`config.mk`:
```
export PLATFORM = ihp-sg13g2
export DESIGN_NAME = spiker_reader
export DESIGN_NICKNAME = d
export VERILOG_FILES = /design/src/rtl/spiker_reader.sv
export SDC_FILE = /design/constraint.sdc
export NUM_CORES = 1
export LEC_CHECK = 0
export BUFFER_PORTS_ARGS = -buffer_cell sg13g2_buf_1
export CORE_AREA = 18 18 381 384
export DETAILED_ROUTE_END_ITERATION = 8
export DIE_AREA = 0 0 399 402
export HOLD_SLACK_MARGIN = 0.03
export PLACE_DENSITY = 0.86
export REMOVE_ABC_BUFFERS = 1
export SYNTH_ARGS = -nofsm -noshare
export SYNTH_HDL_FRONTEND = slang
export SYNTH_SLANG_ARGS = --single-unit
export TNS_END_PERCENT = 30
```
`constraint.sdc`:
```
create_clock -name clk_i -period 2.64 [get_ports clk_i]
set_input_delay 0.264 -clock clk_i [delete_from_list [all_inputs] [get_ports clk_i]]
set_output_delay 0.264 -clock clk_i [all_outputs]
set_load 0.05 [all_outputs]
```
`src/rtl/spiker_reader.sv`:
```
// Streams a snapshot of the input-spike registers into the SNN core, one word
// per beat, repeating the frame for a programmed number of timesteps.
module spiker_reader #(
   parameter int WIDTH    = 32,
   parameter int N_SPIKES = 784,
   parameter int N_REG    = 25,
   parameter int STEP_W   = 16
) (
   input  logic                   clk_i,
   input  logic                   rst_ni,
   input  logic                   test_mode_i,
   input  logic                   start_i,
   input  logic                   abort_i,
   input  logic [STEP_W-1:0]      n_steps_i,
   input  logic [N_REG*WIDTH-1:0] spikes_i,
   output logic [WIDTH-1:0]       spike_data_o,
   output logic                   spike_valid_o,
   input  logic                   spike_ready_i,
   output logic                   frame_last_o,
   output logic                   run_last_o,
   output logic [STEP_W-1:0]      step_idx_o,
   output logic                   busy_o,
   output logic                   done_o
);

   localparam int CW  = (N_REG > 1) ? $clog2(N_REG) : 1;
   localparam int TOT = N_REG * WIDTH;

   // Bits beyond the last real spike are padding in the top register word.
   function automatic logic [TOT-1:0] spike_mask();
      logic [TOT-1:0] m;
      for (int i = 0; i < TOT; i++) m[i] = (i < N_SPIKES);
      return m;
   endfunction
   localparam logic [TOT-1:0] MASK = spike_mask();

   typedef enum logic [1:0] {IDLE, STREAM, DONE} state_t;

   state_t                        state;
   logic [N_REG-1:0][WIDTH-1:0]   buf_q;
   logic [CW-1:0]                 word_cnt;
   logic [STEP_W-1:0]             step_cnt;
   logic [STEP_W-1:0]             steps_q;
   logic                          in_stream;
   logic                          frame_last;
   logic                          run_last;
   logic                          hs;
   logic                          unused_test;

   assign unused_test   = test_mode_i;
   assign in_stream     = (state == STREAM);
   assign frame_last    = in_stream && (word_cnt == CW'(N_REG - 1));
   assign run_last      = frame_last && (step_cnt == steps_q - STEP_W'(1));
   assign hs            = in_stream && spike_ready_i;

   assign spike_valid_o = in_stream;
   assign busy_o        = in_stream;
   assign spike_data_o  = in_stream ? buf_q[word_cnt] : '0;
   assign frame_last_o  = frame_last;
   assign run_last_o    = run_last;
   assign step_idx_o    = in_stream ? step_cnt : '0;

   always_ff @(posedge clk_i or negedge rst_ni) begin
      if (!rst_ni) begin
         state    <= IDLE;
         buf_q    <= '0;
         word_cnt <= '0;
         step_cnt <= '0;
         steps_q  <= '0;
         done_o   <= 1'b0;
      end else if (abort_i) begin
         state    <= IDLE;
         word_cnt <= '0;
         step_cnt <= '0;
         done_o   <= 1'b0;
      end else begin
         case (state)
            IDLE: begin
               done_o <= 1'b0;
               if (start_i) begin
                  buf_q    <= spikes_i & MASK;
                  steps_q  <= n_steps_i;
                  word_cnt <= '0;
                  step_cnt <= '0;
                  state    <= (n_steps_i != '0) ? STREAM : DONE;
               end
            end
            STREAM: begin
               if (hs) begin
                  if (!frame_last) begin
                     word_cnt <= word_cnt + CW'(1);
                  end else begin
                     word_cnt <= '0;
                     if (run_last) begin
                        state  <= DONE;
                        done_o <= 1'b1;
                     end else begin
                        step_cnt <= step_cnt + STEP_W'(1);
                     end
                  end
               end
            end
            DONE: begin
               // A zero-step run enters here with done_o low and spends one
               // extra cycle so the pulse lands two cycles after start.
               if (done_o) begin
                  done_o <= 1'b0;
                  state  <= IDLE;
               end else begin
                  done_o <= 1'b1;
               end
            end
            default: state <= IDLE;
         endcase
      end
   end

endmodule

```
==> run metrics, run 1 <==
status finished, violations left; failing checks max-fanout violations; dominant cells by area after synthesis dfrbpq_1 (57%), mux2_1 (24%), mux4_1 (5.1%); Synth Instances 2865; TritonCTS Buffers 120; Crit. End Element output port; dpl hpwl 143 mm; 1st-iter DRT viols 5027; RR Endpoint step_cnt[9]$_DFFE_PN0P_; sequential area share after synthesis 57.3%; post-route clock period utilization 93.0%; Tapcells 0; Worst path slowest cell a221oi_1; Initial DRT Pass Iterations 5; Die Y 402 um; FF/Latch Area 0.0404 mm2; CTS HTree Levels 4; antenna violation net count after detailed routing 0; Clock Sinks 824; Post-synth top flop dfrbpq_1; clock share of power 30.2%; fin crit period 2.46 ns; initial core utilization 53.6%; GP Congestion 0.647; Syn-to-layout area delta 38.6%; Int Power 29.8 mW; Crit path depth 11; dominant cell type by area after synthesis dfrbpq_1; Pleak 3220 nW; share of cells above drive strength 1 6.40%; CP Data Arrival Time 2.19 ns; critical-path maximum fanout 8; Mapped Area 0.0704 mm2; final wirelength 261 mm; vias in the first global route 33300; Critical R2R Launch steps_q[1]$_DFFE_PN0P_; unrepaired setup endpoints after global routing yes; area of the multi-input gates 0.0278 mm2; Netlist cell types 38; Worst Hold Launch spikes_i[137]; Clk Tree Root Cell buf_16; Synth top area share 57.3%; Rows 96; CTS clk-pin slew, worst paths 0.02 ns; Hold Path Sink buf_q[137]$_DFFE_PN0P_; Hold Crit Depth 2; launching element type of the critical path flip-flop; Setup Viol. Count Final 0; first-pass GRT wire length 306 mm; Power Density 385 mW/mm2; critical path type reg2out; FF-to-FF setup slack 0.41 ns; delay-heaviest family, CP buffers and inverters; reg2reg path depth 10; core area 0.132 mm2; Ys Warns 1; DR vias 38300; CTS tree built; # DRC 0; Comb pwr share 14.1%; CP required 2.38 ns; All-Layer GR Usage 17.3%; sw frac 20.8%; maxcap violations 0; total grt overflow 0; CTS max path bufs 3; fillcell total 4344; largest net degree at the start of global routing 17; vias per cell 7.87; sequential power share 55.7%; skew final 0.0203 ns; maximum VDD drop 8.16 mV; HP Class in2reg; pre-CTS WS 0.382 ns; Slew Limit Headroom 78.9%; switching power 7.82 mW; Final #Nets 5687; initial antenna violation count 1; post-route setup TNS 0 ns; Skew-Pair Late Insertion Delay 0.37 ns; Slew Viols, Final 0; # Post-CTS Setup Buffers 0; I/O pins 875; slew at the pin closest to its max-slew limit 0.528 ns; worst stage delay on the critical path 0.25 ns; buffers and inverters on the worst path 5; syn avg cell area 24.6 um2; max-fanout violation count 1; port bufs 857; FF+latch count, synth 824; Avg WL per Cell 53.5 um; Die Width 399 um; number of diodes 0; crit-path cells buf_2 > buf_8 > nor2_1 > buf_1 > buf_1 > a22oi_1 > nand2b_1 > a221oi_1 > a21oi_1 > nor2_1 > buf_8; Final Hold Fails 0; Achievable Freq 407 MHz; final setup margin 0.184 ns; die footprint 0.160 mm2
-- cells in the mapped netlist, types with 3 or more instances --
| cell type | instances |
|---|---|
| a21o_1 | 3 |
| a21oi_1 | 76 |
| a221oi_1 | 63 |
| a22oi_1 | 97 |
| and2_1 | 54 |
| and3_1 | 13 |
| and4_1 | 3 |
| buf_1 | 187 |
| buf_2 | 50 |
| buf_4 | 7 |
| buf_8 | 5 |
| dfrbpq_1 | 824 |
| inv_1 | 30 |
| mux2_1 | 937 |
| mux4_1 | 95 |
| nand2_1 | 80 |
| nand2b_1 | 26 |
| nand3_1 | 21 |
| nand3b_1 | 6 |
| nand4_1 | 4 |
| nor2_1 | 67 |
| nor2b_1 | 34 |
| nor3_1 | 15 |
| nor4_1 | 11 |
| nor4_2 | 4 |
| o21ai_1 | 119 |
| or2_1 | 5 |
| or3_1 | 4 |
| xnor2_1 | 11 |
| xor2_1 | 4 |
-- layout make-up --
class                      instances  area share (%)
clock buffer                     129            5.99
inverter                          31           0.177
multi-input combinational       1759            28.5
sequential                       824            41.4
timing repair buffer            2129            24.0
-- routing by layer --
metal / up-vias / wire, um / global-route usage, %
Metal5: - / 832 / 0
Metal4: 119 / 44700 / 3.49
Metal3: 3958 / 93300 / 24.0
Metal2: 18900 / 122000 / 44.0
Metal1: 15300 / - / -
-- kinds of logic after synthesis --
group / count (synthesis) / synth area share [%]
buf+inv: 282 / 3.25
simple gates: 353 / 4.46
xor+xnor: 15 / 0.309
compound gates: 359 / 5.38
flops: 824 / 57.3
mux: 1032 / 29.3
-- worst max-delay path by stage --
stage	slack (ns)	from	end
finish	0.18	word_cnt[1]$_DFFE_PN0P_	spike_data_o[26]
floorplan	-50.73	abort_i	buf_q[0]$_DFFE_PN0P_
global route	0.05	word_cnt[2]$_DFFE_PN0P_	spike_data_o[3]
global placement	0.39	word_cnt[1]$_DFFE_PN0P_	spike_data_o[11]
CTS	0.002	word_cnt[1]$_DFFE_PN0P_	spike_data_o[11]
detailed placement	0.38	word_cnt[1]$_DFFE_PN0P_	spike_data_o[11]
-- cells in the final DEF (no fill, tap or decap), types with 11 or more instances in the layout --
master         Yosys  final
nor2_1            67     61
buf_1            187   1219
nand3_1           21     21
dlygate4sd3_1      0    751
nor3_1            15     15
mux2_1           937    937
nand2b_1          26     26
buf_4              7     24
nor2b_1           34     32
a21oi_1           76     74
dfrbpq_1         824    822
a22oi_1           97     97
and3_1            13     13
and2_1            54     54
buf_2             50     86
o21ai_1          119    119
xnor2_1           11     11
buf_8              5     49
a221oi_1          63     63
mux4_1            95     95
inv_1             30     29
nand2_1           80     80
buf_16             2    129
-- registers in the layout, indices dropped and copies added (netlist names) --
name	cells
buf_q	784
step_cnt	16
steps_q	16
word_cnt	5
state	2
done_o	1
-- power by group through the flow --
| stage | Sequential [mW] | Clock (mW) | Combinational, mW |
|---|---|---|---|
| floorplan | 19.5 | 0 | 7.34 |
| global placement | 20.5 | 0 | 3.89 |
| detailed placement | 20.6 | 0 | 3.99 |
| CTS | 20.5 | 10.8 | 4.43 |
| global route | 21.0 | 11.6 | 5.52 |
| finish | 20.9 | 11.3 | 5.31 |
-- stage by stage --
| step | std cells | hold slack [ns] | power, mW | utilization [%] | cell area (um2) |
|---|---|---|---|---|---|
| CTS | 4525 | 0.0301 | 35.7 | 69.8 | 91700 |
| floorplan | 2614 | 0.298 | 26.8 | - | 68300 |
| detailed placement | 3992 | 0.308 | 24.6 | 60.3 | 79300 |
| global placement | 3992 | 0.307 | 24.4 | 60.3 | 79300 |
| global route | 4872 | 0.0622 | 38.1 | 74.2 | 97600 |
| finish | 4872 | 0.145 | 37.6 | 74.2 | 97600 |
-- repair_timing --
item	CTS	global route
hold buffers	404	347
endpoints found under the setup margin	3	33
resized for setup	2	66
pin swaps	0	6
hold endpoints to repair	404	348
Note: power is estimated with default switching activity, not from simulation.
==> run 2: changes to the inputs <==
--- a/config.mk
+++ b/config.mk
@@ -11,7 +11,6 @@
 export DIE_AREA = 0 0 399 402
 export HOLD_SLACK_MARGIN = 0.03
 export PLACE_DENSITY = 0.86
-export REMOVE_ABC_BUFFERS = 1
 export SYNTH_ARGS = -nofsm -noshare
 export SYNTH_HDL_FRONTEND = slang
 export SYNTH_SLANG_ARGS = --single-unit
==> run metrics, run 2 (synthesis results as in run 1) <==
CP Data Arrival Time 2.31 ns; initial core utilization 53.6%; Syn-to-layout area delta 23.9%; biggest regs buf_q x784, step_cnt x16, steps_q x16; reg2reg path depth 9; TritonCTS Buffers 120; Worst Hold Launch spikes_i[202]; Hold Path Sink buf_q[202]$_DFFE_PN0P_; first-pass GRT wire length 281 mm; antenna violation net count after detailed routing 0; share of cells above drive strength 1 7.58%; sw frac 18.7%; HP Class in2reg; dpl hpwl 158 mm; Fin Hold WS 0.0986 ns; CP Launch Point word_cnt[0]$_DFFE_PN0P_; Critical R2R Launch word_cnt[3]$_DFFE_PN0P_; launching element type of the critical path flip-flop; Final Hold Fails 0; CTS max path bufs 3; Die Y 402 um; core area 0.132 mm2; die footprint 0.160 mm2; port bufs 857; FF-to-FF setup slack 0.42 ns; max-fanout violation count 1; unrepaired setup endpoints after global routing yes; I/O pins 875; pre-CTS WS 0.224 ns; Pwr Total 36.0 mW; most common cell after layout, fill and taps aside buf_1; vias in the first global route 31000; switching power 6.73 mW; post-route setup TNS 0 ns; maxcap violations 0; # DRC 0; failing checks max-fanout violations; Clock Sinks 824; All-Layer GR Usage 16.0%; crit-path cells buf_2 > buf_2 > nor2b_1 > a21oi_1 > o21ai_1 > a221oi_1 > a221oi_1 > a21oi_1 > nor2_1 > buf_8; commonest cells after routing, fill and taps aside buf_1 (1202), mux2_1 (936), dfrbpq_1 (822); fin crit period 2.58 ns; Skew-Pair Late Insertion Delay 0.36 ns; worst stage delay on the critical path 0.49 ns; clock share of power 30.2%; Hold Crit Depth 2; status finished, violations left; critical-path maximum fanout 8; Tapcells 0; max reg flops 784; total grt overflow 0; final setup margin 0.0637 ns; 1st-iter DRT viols 2816; Slew Viols, Final 0; Final #Nets 5036; Worst path slowest cell a221oi_1; Power Density 412 mW/mm2; slew at the pin closest to its max-slew limit 0.577 ns; Avg WL per Cell 48.6 um; fillcell total 5272; Comb pwr share 12.5%; Slew Limit Headroom 77.0%; CTS HTree Levels 4; Biggest register buf_q; maximum VDD drop 10.8 mV; Rows 96; syn nets 3687; sequential power share 57.3%; Crit. End Element output port; initial antenna violation count 13; Achievable Freq 388 MHz; post-route clock period utilization 97.6%; vias per cell 7.30; CTS clk-pin slew, worst paths 0.03 ns; CTS tree built; Clk Tree Root Cell buf_16; Die Width 399 um; largest net degree at the start of global routing 17; GP Congestion 0.663; CP required 2.38 ns; RR Endpoint step_cnt[2]$_DFFE_PN0P_; Initial DRT Pass Iterations 5; critical path type reg2out; Setup Viol. Count Final 0; final wirelength 205 mm; Pleak 3590 nW; skew final 0.0122 ns; Int Power 29.3 mW; DR vias 30800
==> run 2: changes by cell type in the layout (fill, tap and decap cells not counted), moves of 5 or more <==
cell           previous run  this run
dlygate4sd3_1           751       114
buf_1                  1219      1202
antennanp                 0         6
buf_4                    24        18
buf_8                    49        54
==> run 2: layout make-up <==
| type | count | area [um2] | share of cell area (%) |
|---|---|---|---|
| Sequential cell | 824 | 40400 | 46.3 |
| Multi-Input combinational cell | 1759 | 27800 | 31.9 |
| Timing Repair Buffer | 1478 | 13000 | 14.9 |
| Clock buffer | 129 | 5850 | 6.71 |
| Inverter | 31 | 172 | 0.198 |
| Antenna cell | 6 | 32.7 | 0.0374 |
==> run 2: stage by stage <==
step                utilization (%)  instances  instance area, um2
global placement               60.2       3976               79100
detailed placement             60.2       3976               79100
finish                         66.4       4227               87300
global route                   66.4       4226               87300
CTS                            66.0       4209               86800
floorplan                         -       2865               70400
==> run 2: per-layer routing <==
metal	up-vias	GRT usage, %	wire length, um
Metal4	74	1.99	17600
Metal1	14000	-	-
Metal5	-	0	443
Metal3	1779	25.0	89800
Metal2	15000	38.5	97600
==> run 2: worst max path at each step <==
stage,to,slack (ns)
after floorplan,run_last_o,0.59
after global placement,spike_data_o[3],0.30
after detailed placement,spike_data_o[16],0.22
after CTS,spike_data_o[16],-0.03
after global routing,spike_data_o[8],-0.02
final,spike_data_o[26],0.06
==> run 2: power by group through the flow <==
stage | clock network [mW] | logic (mW) | registers (mW)
final | 10.9 | 4.49 | 20.6
after global routing | 11.3 | 4.79 | 20.8
after CTS | 10.8 | 4.39 | 20.6
after detailed placement | 0 | 4.19 | 20.6
after global placement | 0 | 4.10 | 20.6
after floorplan | 0 | 2.78 | 20.3
==> run 2: critical path: cells and delay by family (launching register included) <==
family / cells / cell delay [ns]
AOI/OAI and AO/OA: 5 / 1.07
and+or+nand+nor: 2 / 0.15
DFF: 1 / 0.23
buffers and inverters: 3 / 0.51
==> run 2: what timing repair did <==
item | 4_1_cts | 5_1_grt
pin swaps | 7 | 24
setup endpoints to repair | 25 | 30
resized for setup | 28 | 68
setup buffers | 0 | 2
hold buffers | 104 | 10
hold endpoints to repair | 104 | 10
